### config.mk
export PLATFORM = ihp-sg13g2
export DESIGN_NAME = alu_ctrl_seq
export DESIGN_NICKNAME = d
export VERILOG_FILES = /design/src/rtl/alu_ctrl_pkg.sv /design/src/rtl/mdu_cycle_counter.sv /design/src/rtl/alu_ctrl_seq.sv
export SDC_FILE = /design/constraint.sdc
export NUM_CORES = 1
export LEC_CHECK = 0
export BUFFER_PORTS_ARGS = -buffer_cell sg13g2_buf_1
export CORE_AREA = 20 20 83 86
export CTS_BUF_LIST = sg13g2_buf_16
export DETAILED_ROUTE_END_ITERATION = 8
export DIE_AREA = 0 0 103 106
export PLACE_DENSITY = 0.83
export SLEW_MARGIN = 20
export SYNTH_ARGS = -nofsm -noshare
export SYNTH_HDL_FRONTEND = slang
export SYNTH_HIERARCHICAL = 1
export SYNTH_SLANG_ARGS = --single-unit
export TNS_END_PERCENT = 20
### constraint.sdc
create_clock -name clk -period 1.1 [get_ports clk]
set_input_delay 0.11 -clock clk [delete_from_list [all_inputs] [get_ports clk]]
set_output_delay 0.11 -clock clk [all_outputs]
set_load 0.05 [all_outputs]
### src/rtl/alu_ctrl_pkg.sv
// Shared op codes, funct codes, ALUOp classes and FSM state type for alu_ctrl_seq.
`timescale 1ns/1ps
package alu_ctrl_pkg;

  localparam int OP_NOP  = 0;
  localparam int OP_ADD  = 27;
  localparam int OP_SUB  = 28;
  localparam int OP_AND  = 29;
  localparam int OP_OR   = 30;
  localparam int OP_SLT  = 31;
  localparam int OP_SLL  = 32;
  localparam int OP_MULT = 33;
  localparam int OP_DIV  = 34;

  localparam int F_ADD  = 21;
  localparam int F_SUB  = 22;
  localparam int F_AND  = 23;
  localparam int F_OR   = 24;
  localparam int F_SLT  = 25;
  localparam int F_SLL  = 26;
  localparam int F_MULT = 27;
  localparam int F_DIV  = 28;

  // Any class other than these two (ALUOp[1] set) decodes the funct field.
  localparam logic [1:0] ALUOP_ADD = 2'b00;
  localparam logic [1:0] ALUOP_SUB = 2'b01;

  typedef enum logic [1:0] {
    IDLE = 2'd0,
    MUL  = 2'd1,
    DIV  = 2'd2
  } state_e;

endpackage

### src/rtl/mdu_cycle_counter.sv
// Down-counter timing a multi-cycle MDU op; load wins over enable, holds at zero.
// zero_o is a registered-state flag, no combinational path from the inputs.
`timescale 1ns/1ps
module mdu_cycle_counter #(
  parameter int CNT_W = 6
) (
  input  logic             clk,
  input  logic             rst,
  input  logic             load_i,
  input  logic [CNT_W-1:0] load_val_i,
  input  logic             en_i,
  output logic             zero_o
);

  logic [CNT_W-1:0] cnt_q, cnt_d;

  always_comb begin
    cnt_d = cnt_q;
    if (load_i) begin
      cnt_d = load_val_i;
    end else if (en_i && (cnt_q != '0)) begin
      cnt_d = cnt_q - 1'b1;
    end
  end

  always_ff @(posedge clk) begin
    if (rst) begin
      cnt_q <= '0;
    end else begin
      cnt_q <= cnt_d;
    end
  end

  assign zero_o = (cnt_q == '0);

endmodule

### src/rtl/alu_ctrl_seq.sv
// Registered ALU control: decode ALUOp/funct, 1-cycle issue; MULT/DIV hold busy for LAT cycles
// then pulse mdu_done. ready = !busy; valid_in while busy is ignored (upstream holds).
`timescale 1ns/1ps
module alu_ctrl_seq
  import alu_ctrl_pkg::*;
#(
  parameter int OP_W    = 6,
  parameter int FUNCT_W = 6,
  parameter int MUL_LAT = 4,
  parameter int DIV_LAT = 32,
  parameter int CNT_W   = 6
) (
  input  logic               clk,
  input  logic               rst,
  input  logic               valid_in,
  input  logic [1:0]         ALUOp,
  input  logic [FUNCT_W-1:0] funct,
  output logic               ready,
  output logic [OP_W-1:0]    operation,
  output logic               op_valid,
  output logic               illegal,
  output logic               busy,
  output logic               mdu_start,
  output logic               mdu_done
);

  localparam logic [CNT_W-1:0] MUL_LOAD = CNT_W'(MUL_LAT - 1);
  localparam logic [CNT_W-1:0] DIV_LOAD = CNT_W'(DIV_LAT - 1);

  state_e            state_q, state_d;
  logic [OP_W-1:0]   operation_q, operation_d;
  logic              op_valid_q, op_valid_d;
  logic              illegal_q, illegal_d;
  logic              mdu_start_q, mdu_start_d;
  logic              mdu_done_q, mdu_done_d;

  logic [OP_W-1:0]   dec_op;
  logic              dec_illegal, dec_mul, dec_div;
  logic              accept;
  logic              cnt_load, cnt_zero;
  logic [CNT_W-1:0]  cnt_load_val;

  always_comb begin
    dec_op      = OP_W'(OP_NOP);
    dec_illegal = 1'b0;
    dec_mul     = 1'b0;
    dec_div     = 1'b0;
    if (ALUOp == ALUOP_ADD) begin
      dec_op = OP_W'(OP_ADD);
    end else if (ALUOp == ALUOP_SUB) begin
      dec_op = OP_W'(OP_SUB);
    end else begin
      case (funct)
        FUNCT_W'(F_ADD):  dec_op = OP_W'(OP_ADD);
        FUNCT_W'(F_SUB):  dec_op = OP_W'(OP_SUB);
        FUNCT_W'(F_AND):  dec_op = OP_W'(OP_AND);
        FUNCT_W'(F_OR):   dec_op = OP_W'(OP_OR);
        FUNCT_W'(F_SLT):  dec_op = OP_W'(OP_SLT);
        FUNCT_W'(F_SLL):  dec_op = OP_W'(OP_SLL);
        FUNCT_W'(F_MULT): begin dec_op = OP_W'(OP_MULT); dec_mul = 1'b1; end
        FUNCT_W'(F_DIV):  begin dec_op = OP_W'(OP_DIV);  dec_div = 1'b1; end
        default:          dec_illegal = 1'b1;
      endcase
    end
  end

  assign busy   = (state_q != IDLE);
  assign ready  = !busy;
  assign accept = valid_in && ready;

  always_ff @(posedge clk) begin
    if (rst) begin
      state_q     <= IDLE;
      operation_q <= '0;
      op_valid_q  <= 1'b0;
      illegal_q   <= 1'b0;
      mdu_start_q <= 1'b0;
      mdu_done_q  <= 1'b0;
    end else begin
      state_q     <= state_d;
      operation_q <= operation_d;
      op_valid_q  <= op_valid_d;
      illegal_q   <= illegal_d;
      mdu_start_q <= mdu_start_d;
      mdu_done_q  <= mdu_done_d;
    end
  end

  always_comb begin
    state_d = state_q;
    case (state_q)
      IDLE: begin
        if (accept && dec_mul) begin
          state_d = MUL;
        end else if (accept && dec_div) begin
          state_d = DIV;
        end
      end
      MUL, DIV: begin
        if (cnt_zero) state_d = IDLE;
      end
      default: state_d = IDLE;
    endcase
  end

  always_comb begin
    operation_d  = operation_q;
    op_valid_d   = 1'b0;
    illegal_d    = 1'b0;
    mdu_start_d  = 1'b0;
    mdu_done_d   = 1'b0;
    cnt_load     = 1'b0;
    cnt_load_val = '0;
    case (state_q)
      IDLE: begin
        if (accept) begin
          operation_d = dec_op;
          op_valid_d  = 1'b1;
          illegal_d   = dec_illegal;
          if (dec_mul || dec_div) begin
            mdu_start_d  = 1'b1;
            cnt_load     = 1'b1;
            cnt_load_val = dec_mul ? MUL_LOAD : DIV_LOAD;
          end
        end
      end
      MUL, DIV: begin
        // The edge that sees an already-zero count is the completion edge.
        if (cnt_zero) mdu_done_d = 1'b1;
      end
      default: ;
    endcase
  end

  mdu_cycle_counter #(
    .CNT_W(CNT_W)
  ) u_cnt (
    .clk       (clk),
    .rst       (rst),
    .load_i    (cnt_load),
    .load_val_i(cnt_load_val),
    .en_i      (busy),
    .zero_o    (cnt_zero)
  );

  assign operation = operation_q;
  assign op_valid  = op_valid_q;
  assign illegal   = illegal_q;
  assign mdu_start = mdu_start_q;
  assign mdu_done  = mdu_done_q;

endmodule
==> results of run 1 <==
-- through the flow --
step / TNS [ps] / util [%]
floorplan: -183.8 / -
detailed placement: 0 / 56.97
global placement: 0 / 56.97
global route: 0 / 63.89
finish: 0 / 63.89
CTS: 0 / 63.41
-- cell usage after synthesis --
cell type  number
nor2_2          1
nor2b_2         2
nor4_1          1
buf_1           1
and2_1          5
nor4_2          3
and4_1          2
tiehi           2
inv_1           9
nor2b_1         6
nand4_1         1
nand2b_1        4
a21oi_1        14
a221oi_1        1
a21o_1          1
o21ai_1         9
dfrbpq_1       17
tielo           1
buf_8           1
mux2_1          2
nor3_1         11
nand3_1         3
nor3_2          1
or2_1           3
a22oi_1         2
and3_1          1
nand3b_1        2
nor2_1          9
nand2_1         4
xnor2_1         1
-- cell usage in the layout, fill, tap and decap left out, drive strengths merged, types with 4 or more instances in the layout --
cell    synthesis  final
a21oi          14     14
dfrbpq         17     17
nor2b           8      8
nand2           4      4
inv             9     12
tiehi           2     17
buf             2     36
nand2b          4      4
nor3           12     12
nor2           10     10
nor4            4      4
o21ai           9      9
and2            5      5
-- final timing paths --
path | startpoint | end
max | state_q[1] | u_cnt/cnt_q[5]
min | funct[3] | operation[5]
max reg2reg | state_q[1] | u_cnt/cnt_q[5]
min reg2reg | state_q[1] | state_q[0]
-- sequential cells by signal, indices dropped and copies added (netlist names) --
register	flops
u_cnt/cnt_q	6
illegal	1
operation	5
op_valid	1
state_q	2
mdu_done	1
mdu_start	1
-- metal layers --
layer	global-route usage, %	up-vias
Metal4	0.1379	0
Metal1	-	519
Metal2	14.16	436
Metal3	6.616	29
Metal5	0	-
-- layout make-up --
| class | count | area, um^2 |
|---|---|---|
| clock buffers | 5 | 226.8 |
| clock inverters | 3 | 16.33 |
| fillers | 195 | 1363 |
| inverters | 9 | 54.43 |
| multi-input cells | 89 | 903.6 |
| flip-flops and latches | 17 | 836.4 |
| tie cells | 18 | 130.6 |
| repair buffers | 31 | 243.1 |
-- worst min-delay path, cell delays in order --
cell,delay [ps]
buf_1,80
nand4_1,50
a21oi_1,60
-- timing repair --
| action | CTS | global route |
|---|---|---|
| setup buffers | 0 | 2 |
| resized for setup | 0 | 2 |
| endpoints found under the setup margin | 0 | 3 |
-- power groups by stage --
stage | logic (mW) | clock network (mW) | registers [mW]
final | 0.124 | 0.885 | 0.862
after global routing | 0.135 | 0.923 | 0.863
after CTS | 0.123 | 0.895 | 0.862
after detailed placement | 0.122 | 0 | 0.868
after global placement | 0.119 | 0 | 0.867
after floorplan | 0.0628 | 0 | 0.889
-- cell families after synthesis --
group	synth area share (%)
AO/OA/AOI/OAI	14.04
XOR/XNOR	0.7913
buffers and inverters	4.352
flip-flops	45.40
multiplexers	1.978
other	1.187
AND/OR/NAND/NOR	32.25
==> metrics.md, run 1 <==
| Metric | Value |
|---|---|
| CTS sink cnt | `17` |
| Core area | `0.003774 mm^2` |
| Critical path's largest stage delay | `200 ps` |
| Cts bufs inserted | `5` |
| WP depth | `7` |
| Die area | `0.01092 mm^2` |
| # DRC | `0` |
| Outcome | `finished clean` |
| Worst-path cell chain | `nor2_2 -> nand3_1 -> nor2_2 -> buf_2 -> buf_8 -> nor4_2 -> nor3_1` |
| Global Route Usage Sum | `4.932%` |
| CP Buf/Inv Count | `2` |
| Via count | `984` |
| Req. time, crit path | `1090 ps` |
| DRT Pass-1 Iters | `4` |
| Yosys reg bits | `17` |
| Setup WS post-layout | `91.85 ps` |
| Area contributors post-synth | `dfrbpq_1 (45%), a21oi_1 (6.9%), nor3_1 (5.4%), o21ai_1 (4.5%), nor2_1 (3.6%)` |
| Die Y | `106 um` |
| IO Port Bufs | `22` |
| Share of power burned in registers | `46.1%` |
| Boundary Pins | `23` |
| Pre-CTS setup slack | `40.02 ps` |
| Root buf cell | `buf_16` |
| Pwr Total | `1.870 mW` |
| Gr ovfl total | `0` |
| Finished Cell Area | `0.002411 mm^2` |
| Logic pwr share | `6.6%` |
| Metal4 WL | `156 um` |
| Htree depth | `2` |
| Final hold vios | `0` |
| Max-fanout violation count | `0` |
| Leak | `98.86 nW` |
| Largest net degree at the start of global routing | `9` |
| Worst path most repeated cell | `nor2_2` |
| Pint | `1.565 mW` |
| Switching share of power | `16.32%` |
| Actual slew at the worst max-slew pin | `227.9 ps` |
| Pwr Density | `775.7 mW/mm^2` |
| Min-Delay Path Depth | `3` |
| Seq/Total Area, Yosys | `45.40%` |
| Worst R2R Path Depth | `7` |
| Yosys warnings | `4` |
| Worst setup SP type | `flop` |
| Hold Worst Slack | `212.4 ps` |
| Worst slew margin | `90.91%` |
| Initial Util | `48.61%` |
| RSZ-0062 raised after global routing | `no` |
| DP HPWL | `2.808 mm` |
| Area delta synth->final | `31.45%` |
| Clock share of power | `47.3%` |
| Drt total wl | `3.616 mm` |
| Fin crit period | `1008 ps` |
| Worst Hold Class | `input port to flop` |
| Number of distinct library cells after synthesis | `30` |
| Clock Tree Buf Depth | `2` |
| Row cnt | `16` |
| Top Metal Used | `Metal4` |
| Delay-heaviest family, CP | `simple AND/OR/NAND/NOR gates` |
| Final setup vio count | `0` |
| Hold-fix buffer count after cts | `0` |
| Crit path DAT | `1000 ps` |
| Nets@finish | `182` |
| Final Skew | `0.5648 ps` |
| Crit end category | `flop` |
| Antenna-violating nets left | `0` |
| Ant. Diodes | `0` |
| Max Fclk | `0.9919 GHz` |
| R2R setup slack | `90 ps` |
| Peak VDD IR | `0.007234 V` |
| Critical Path Fanout Max | `6` |
| Post-Place Cell Area | `0.002150 mm^2` |
| WL per Instance | `21.02 um` |
| Syn_area_per_cell | `15.29 um^2` |
| Area leader, netlist | `dfrbpq_1` |
| Max Slew Vio Count | `0` |
| Switching Power | `305.2 uW` |
| Mapped Area | `0.001834 mm^2` |
| Metal3 routed WL | `1.361 mm` |
| Critical path's slowest cell | `dfrbpq_2` |
| Final Non-Filler Cells | `172` |
| First-pass GRT wire length | `5.904 mm` |
| Area share of the leading cell type in the synthesized netlist | `45.40%` |
| Share of cells above drive strength 1 | `12.21%` |
| Clock Latency Late Sink | `130 ps` |
| CTS tree | `done` |
| CP Class | `flop to flop` |
| Starting DRT DRC Count | `51` |
| Vias in the first global route | `996` |
| Initial antenna violation count | `0` |
| Die width | `103 um` |
| Syn Inst Count | `120` |
| Via density | `5.721` |
| Routability congestion estimate | `0.4860` |
| Tap Cells | `0` |
| Routed length on Metal2 | `2.098 mm` |
| Clock-pin slew on the worst setup and hold paths | `20 ps` |
| Fin crit share | `91.65%` |
| Post-Place Cells | `162` |
| Max cap viols | `0` |
Power figures use the tool's default switching activity.
==> inputs of run 2 (changes only) <==
--- a/config.mk
+++ b/config.mk
@@ -11,6 +11,7 @@
 export DETAILED_ROUTE_END_ITERATION = 8
 export DIE_AREA = 0 0 103 106
 export PLACE_DENSITY = 0.83
+export REMOVE_ABC_BUFFERS = 1
 export SLEW_MARGIN = 20
 export SYNTH_ARGS = -nofsm -noshare
 export SYNTH_HDL_FRONTEND = slang
==> run 2 against run 1 <==
  * Critical path depth shrank 1
  * Non-clock buffer count up 1
  * Sequential share of layout area fell by 0.15 points
  * Largest power group unchanged
==> metrics.md, run 2 (synthesis gave the netlist of run 1 again) <==
| Metric | Value |
|---|---|
| Outcome | `finished clean` |
| Htree depth | `2 (unchanged)` |
| Max Slew Vio Count | `0 (unchanged)` |
| Max reg flops | `6 (unchanged)` |
| Max cap viols | `0 (unchanged)` |
| Via density | `5.688 (-0.58%)` |
| Endpoint of the worst register-to-register path | `u_cnt/cnt_q[5]` |
| Hold Path Origin | `rst` |
| # DRC | `0 (unchanged)` |
| Tap Cells | `0 (unchanged)` |
| Nets@finish | `183 (+0.55%)` |
| Routability congestion estimate | `0.5521 (+14%)` |
| Logic pwr share | `6.7% (about the same)` |
| RR Startpoint | `state_q[0]` |
| Initial Util | `48.61% (unchanged)` |
| Starting DRT DRC Count | `55 (+7.8%)` |
| Gr ovfl total | `0 (unchanged)` |
| Clock Latency Late Sink | `130 ps (about the same)` |
| Die Y | `106 um (unchanged)` |
| Hold Path Sink | `u_cnt/cnt_q[0]` |
| Worst setup SP type | `flop` |
| RSZ-0062 raised after global routing | `yes` |
| Most common cell after layout, fill and taps aside | `buf_1` |
| Die area | `0.01092 mm^2 (unchanged)` |
| Pwr Total | `1.875 mW (+0.22%)` |
| Worst R2R Path Depth | `6 (-1)` |
| Leak | `100.1 nW (+1.3%)` |
| Post-Place Cells | `162 (unchanged)` |
| Req. time, crit path | `1090 ps (about the same)` |
| Min-Delay Path Depth | `2 (-1)` |
| WL per Instance | `21.38 um (+1.7%)` |
| Worst Hold Class | `input port to flop` |
| Fin crit period | `1043 ps (+34.57 ps)` |
| Root buf cell | `buf_16` |
| Fin crit share | `94.79% (+3.1 points)` |
| Commonest cells after routing, fill and taps aside | `buf_1 (30), dfrbpq_1 (17), tiehi (17), a21oi_1 (14), inv_1 (12)` |
| Max-fanout violation count | `0 (unchanged)` |
| Boundary Pins | `23 (unchanged)` |
| IO Port Bufs | `22 (unchanged)` |
| Die width | `103 um (unchanged)` |
| Clock-pin slew on the worst setup and hold paths | `20 ps (about the same)` |
| Clock Tree Buf Depth | `2 (unchanged)` |
| CTS sink cnt | `17 (unchanged)` |
| Biggest register | `u_cnt/cnt_q` |
| Antenna-violating nets left | `0 (unchanged)` |
| Global Route Usage Sum | `4.961% (+0.029 points)` |
| Pint | `1.565 mW (about the same)` |
| Cts bufs inserted | `5 (unchanged)` |
| Crit path DAT | `1030 ps (+30 ps)` |
| Crit end category | `flop` |
| Final Non-Filler Cells | `173 (+0.58%)` |
| Switching Power | `309.8 uW (+1.5%)` |
| CP Class | `flop to flop` |
| Area delta synth->final | `31.45% (unchanged)` |
| Critical Path Fanout Max | `8 (+2)` |
| Switching share of power | `16.53% (+0.21 points)` |
| Clock share of power | `47.4% (about the same)` |
| Worst slew margin | `90.93% (about the same)` |
| Max Fclk | `0.9590 GHz (-3.3%)` |
| Via count | `984 (unchanged)` |
| DP HPWL | `2.881 mm (+2.6%)` |
| Final hold vios | `0 (unchanged)` |
| Post-Route Utilization | `63.89% (unchanged)` |
| Peak VDD IR | `0.004787 V (-34%)` |
| Drt total wl | `3.699 mm (+2.3%)` |
| Largest net degree at the start of global routing | `9 (unchanged)` |
| CTS tree | `done` |
| First-pass GRT wire length | `5.954 mm (+0.85%)` |
| Share of cells above drive strength 1 | `9.249% (-3.0 points)` |
| Actual slew at the worst max-slew pin | `227.5 ps (-0.3750 ps)` |
| DRT Pass-1 Iters | `4 (unchanged)` |
| Share of power burned in registers | `46.0% (about the same)` |
| Row cnt | `16 (unchanged)` |
| Ant. Diodes | `0 (unchanged)` |
| Initial antenna violation count | `0 (unchanged)` |
| Pwr Density | `777.4 mW/mm^2 (+0.22%)` |
| Vias in the first global route | `991 (-0.50%)` |
| R2R setup slack | `60 ps (-30 ps)` |
| Core area | `0.003774 mm^2 (unchanged)` |
| Hold-fix buffer count after cts | `0 (unchanged)` |
| Final setup vio count | `0 (unchanged)` |
| Final Skew | `1.385 ps (+0.8197 ps)` |
## run 2: cell count changes in the layout (fill, tap and decap cells not counted), sizes merged
cell,change
buf,+1
## run 2: worst max-delay path, cell delays in order, from the launching register on
cell and delay, ps:
dfrbpq_1 210, nor2_2 120, nand3_1 130, nor2_2 120, buf_4 140, o21ai_1 70, nor3_1 110
## run 2: layout make-up
| class | instances | area, um^2 |
|---|---|---|
| fill | 194 | 1363 |
| tie | 18 | 130.6 |
| inverter | 9 | 48.99 |
| timing repair buffer | 32 | 241.3 |
| sequential | 17 | 832.8 |
| clock buffer | 5 | 226.8 |
| multi-input combinational | 89 | 914.5 |
| clock inverter | 3 | 16.33 |
## run 2: power groups by stage
stage,combinational (mW),sequential (mW),clock (mW)
3_5_place_dp,0.121,0.867,0
6_report,0.125,0.862,0.888
5_1_grt,0.137,0.863,0.921
2_1_floorplan,0.0530,0.893,0
4_1_cts,0.123,0.862,0.895
3_3_place_gp,0.118,0.866,0
## run 2: how the worst max path moves through the flow
stage / start / endpoint / slack (ps)
after floorplan: state_q[1] / u_cnt/cnt_q[3] / -220
after global placement: funct[0] / u_cnt/cnt_q[2] / 80
after detailed placement: funct[4] / u_cnt/cnt_q[5] / 6
after CTS: state_q[1] / u_cnt/cnt_q[5] / 20
after global routing: state_q[0] / u_cnt/cnt_q[5] / -30
final: state_q[0] / u_cnt/cnt_q[5] / 60
## run 2: routing by layer
metal   up-vias  part of all wire (%)  track usage (%)  wire (um)
Metal5        -                     0                0          0
Metal4        0                   3.6           0.2759        133
Metal3       27                    41            6.978       1500
Metal2      432                    56            13.66       2065
Metal1      525                     -                -          -
## run 2: what timing repair did
action,in CTS,in global routing
setup endpoints to repair,0,6
gates resized for setup,0,3
setup buffers,0,3
## run 2: metrics by stage
step           worst slack [ps]  TNS [ps]  cell area [um^2]  hold WS (ps)
6_report                  57.27         0              2411         171.6
5_1_grt                  -29.49    -57.36              2411         196.8
4_1_cts                   22.09         0              2370         161.8
3_5_place_dp              6.156         0              2126         286.3
3_3_place_gp              78.18         0              2126         286.0
2_1_floorplan            -217.0     -1148              1912         162.7
==> inputs of run 3 (changes only) <==
--- a/config.mk
+++ b/config.mk
@@ -12,6 +12,7 @@
 export DIE_AREA = 0 0 103 106
 export PLACE_DENSITY = 0.83
 export REMOVE_ABC_BUFFERS = 1
+export SETUP_SLACK_MARGIN = 0.3
 export SLEW_MARGIN = 20
 export SYNTH_ARGS = -nofsm -noshare
 export SYNTH_HDL_FRONTEND = slang
==> run 3 against run 2 <==
  * Combinational power increased by 4%
  * Sequential cell count unchanged
  * Cell count increased by 5.2%
  * Via count increased by 6.2%
  * Clock skew about the same
  * Worst hold slack improved by 28 ps
  * First-iteration DRC count increased by 33%
  * Die area unchanged
  * Non-clock buffer count increased by 9
  * Critical endpoint unchanged
==> metrics.md, run 3 (synthesis gave the netlist of run 1 again) <==
| Metric | Value |
|---|---|
| Nets@finish | `192 (+4.9%)` |
| Vias in the first global route | `1,039 (+4.8%)` |
| Core area | `0.003774 mm^2 (unchanged)` |
| Worst setup SP type | `flop` |
| Worst Hold Class | `input port to flop` |
| Final setup vio count | `0 (unchanged)` |
| Req. time, crit path | `1110 ps (+20 ps)` |
| Fin crit period | `971.7 ps (-71.06 ps)` |
| Root buf cell | `buf_16` |
| Critical path's slowest cell | `dfrbpq_2` |
| Most common cell after layout, fill and taps aside | `buf_1` |
| RSZ-0062 raised after global routing | `yes` |
| Pint | `1.567 mW (+0.18%)` |
| Fin crit share | `88.33% (-6.5 points)` |
| Tap Cells | `0 (unchanged)` |
| CP Buf/Inv Count | `1 (unchanged)` |
| Clock Latency Late Sink | `130 ps (about the same)` |
| Worst slew margin | `90.96% (about the same)` |
| Leak | `95.26 nW (-4.9%)` |
| Share of cells above drive strength 1 | `15.38% (+6.1 points)` |
| Boundary Pins | `23 (unchanged)` |
| Die area | `0.01092 mm^2 (unchanged)` |
| Max-fanout violation count | `0 (unchanged)` |
| Area delta synth->final | `37.39%` |
| Share of power burned in registers | `45.8% (-0.2 points)` |
| Peak VDD IR | `0.006381 V (+33%)` |
| Cts bufs inserted | `5 (unchanged)` |
| Clock share of power | `47.3% (about the same)` |
| Htree depth | `2 (unchanged)` |
| Delay-heaviest family, CP | `simple AND/OR/NAND/NOR gates` |
| Row cnt | `16 (unchanged)` |
| Starting DRT DRC Count | `73 (+33%)` |
| Gr ovfl total | `0 (unchanged)` |
| Outcome | `finished clean` |
| CTS sink cnt | `17 (unchanged)` |
| Switching share of power | `16.74% (+0.21 points)` |
| Pre-CTS setup slack | `6.156 ps (unchanged)` |
| Max reg flops | `6 (unchanged)` |
| CP Class | `flop to flop` |
| Final Skew | `1.409 ps (+0.02404 ps)` |
| Crit path DAT | `980 ps (-50 ps)` |
| Post-Place Cells | `162 (unchanged)` |
| Hold-fix buffer count after cts | `0 (unchanged)` |
| Drt total wl | `4.001 mm (+8.2%)` |
| Max Fclk | `1.029 GHz (+7.3%)` |
| Largest net degree at the start of global routing | `9 (unchanged)` |
| Die Y | `106 um (unchanged)` |
| Ant. Diodes | `0 (unchanged)` |
| Post-Route Utilization | `66.78% (+2.9 points)` |
| Multi-input gate area | `936.2 um^2 (+2.4%)` |
| Final TNS setup | `0 ps (unchanged)` |
| DRT Pass-1 Iters | `4 (unchanged)` |
| Antenna-violating nets left | `0 (unchanged)` |
| Critical Path Fanout Max | `8 (unchanged)` |
| Final Non-Filler Cells | `182 (+5.2%)` |
| Hold Worst Slack | `199.3 ps (+27.72 ps)` |
| Global Route Usage Sum | `5.414% (+0.45 points)` |
| WL per Instance | `21.98 um (+2.8%)` |
| Clock Tree Buf Depth | `2 (unchanged)` |
| Area taken by flip-flops and latches | `836.4 um^2 (+0.44%)` |
| IO Port Bufs | `22 (unchanged)` |
| Initial antenna violation count | `0 (unchanged)` |
| Logic pwr share | `6.9% (+0.2 points)` |
| Clock-pin slew on the worst setup and hold paths | `20 ps (about the same)` |
| Pwr Density | `747.0 mW/mm^2 (-3.9%)` |
| Crit end category | `flop` |
| Switching Power | `315.1 uW (+1.7%)` |
| Max cap viols | `0 (unchanged)` |
| Setup WS post-layout | `128.3 ps (+71.06 ps)` |
| Actual slew at the worst max-slew pin | `226.7 ps (-0.7966 ps)` |
| Initial Util | `48.61% (unchanged)` |
| Routability congestion estimate | `0.5521 (unchanged)` |
| Max Slew Vio Count | `0 (unchanged)` |
| CTS tree | `done` |
| DP HPWL | `2.881 mm (unchanged)` |
| Filler cell count in the final layout | `185 (-4.6%)` |
| Worst-path cell chain | `nor2_2 -> nand3_1 -> nor2_2 -> buf_8 -> nand2b_1 -> o21ai_1 -> nor3_2` |
| First-pass GRT wire length | `6.451 mm (+8.3%)` |
| Via count | `1,045 (+6.2%)` |
| Worst path most repeated cell | `nor2_2` |
| Die width | `103 um (unchanged)` |
| Critical path's largest stage delay | `180 ps (-30 ps)` |
| Via density | `5.742 (+0.95%)` |
| Commonest cells after routing, fill and taps aside | `buf_1 (37), tiehi (17), dfrbpq_1 (15), a21oi_1 (13)` |
| # DRC | `0 (unchanged)` |
| Final hold vios | `0 (unchanged)` |
| Biggest register | `u_cnt/cnt_q` |
run 3: power by group through the flow:
stage          Clock (mW)  Combinational [mW]  Sequential [mW]
6_report            0.891               0.130            0.862
5_1_grt             0.923               0.141            0.863
4_1_cts             0.895               0.126            0.862
3_5_place_dp            0               0.121            0.867
3_3_place_gp            0               0.118            0.866
2_1_floorplan           0              0.0530            0.893
run 3: worst paths after layout:
kind	from	endpoint	slack, ps	cells past startpoint
worst max-delay path	state_q[1]	u_cnt/cnt_q[5]	130	7
worst min-delay path	rst	u_cnt/cnt_q[5]	200	2
worst max register to register	state_q[1]	u_cnt/cnt_q[5]	130	7
worst min register to register	operation[5]	operation[5]	290	2
run 3: metal layers:
metal	up-vias	share of wire, %	GRT usage [%]	wire length [um]
Metal1	542	-	-	-
Metal3	31	39	7.275	1546
Metal2	470	58	15.45	2326
Metal4	2	3.0	0.2299	121
Metal5	-	0.15	0	6
run 3: worst register-to-register path, stage delays in order (launching register included):
cell      delay, ps
dfrbpq_2        180
nor2_2           90
nand3_1         150
nor2_2          150
buf_8           120
nand2b_1         60
o21ai_1          60
nor3_2           50
run 3: per-stage QoR:
step                      total power, mW  instance area (um^2)
after detailed placement           0.9880                  2126
final                               1.883                  2520
after global routing                1.927                  2520
after floorplan                    0.9458                  1912
after global placement             0.9844                  2126
after CTS                           1.883                  2489
run 3: repair_timing:
item | CTS | global route
setup buffers | 9 | 3
endpoints found under the setup margin | 17 | 19
pin swaps | 14 | 4
gates resized for setup | 13 | 2
run 3: cell type report:
type | instances | area share [%]
multi-input combinational | 89 | 37.15
inverter | 9 | 2.160
clock inverter | 3 | 0.6479
timing repair buffer | 41 | 12.67
sequential | 17 | 33.19
tie | 18 | 5.184
clock buffer | 5 | 8.999
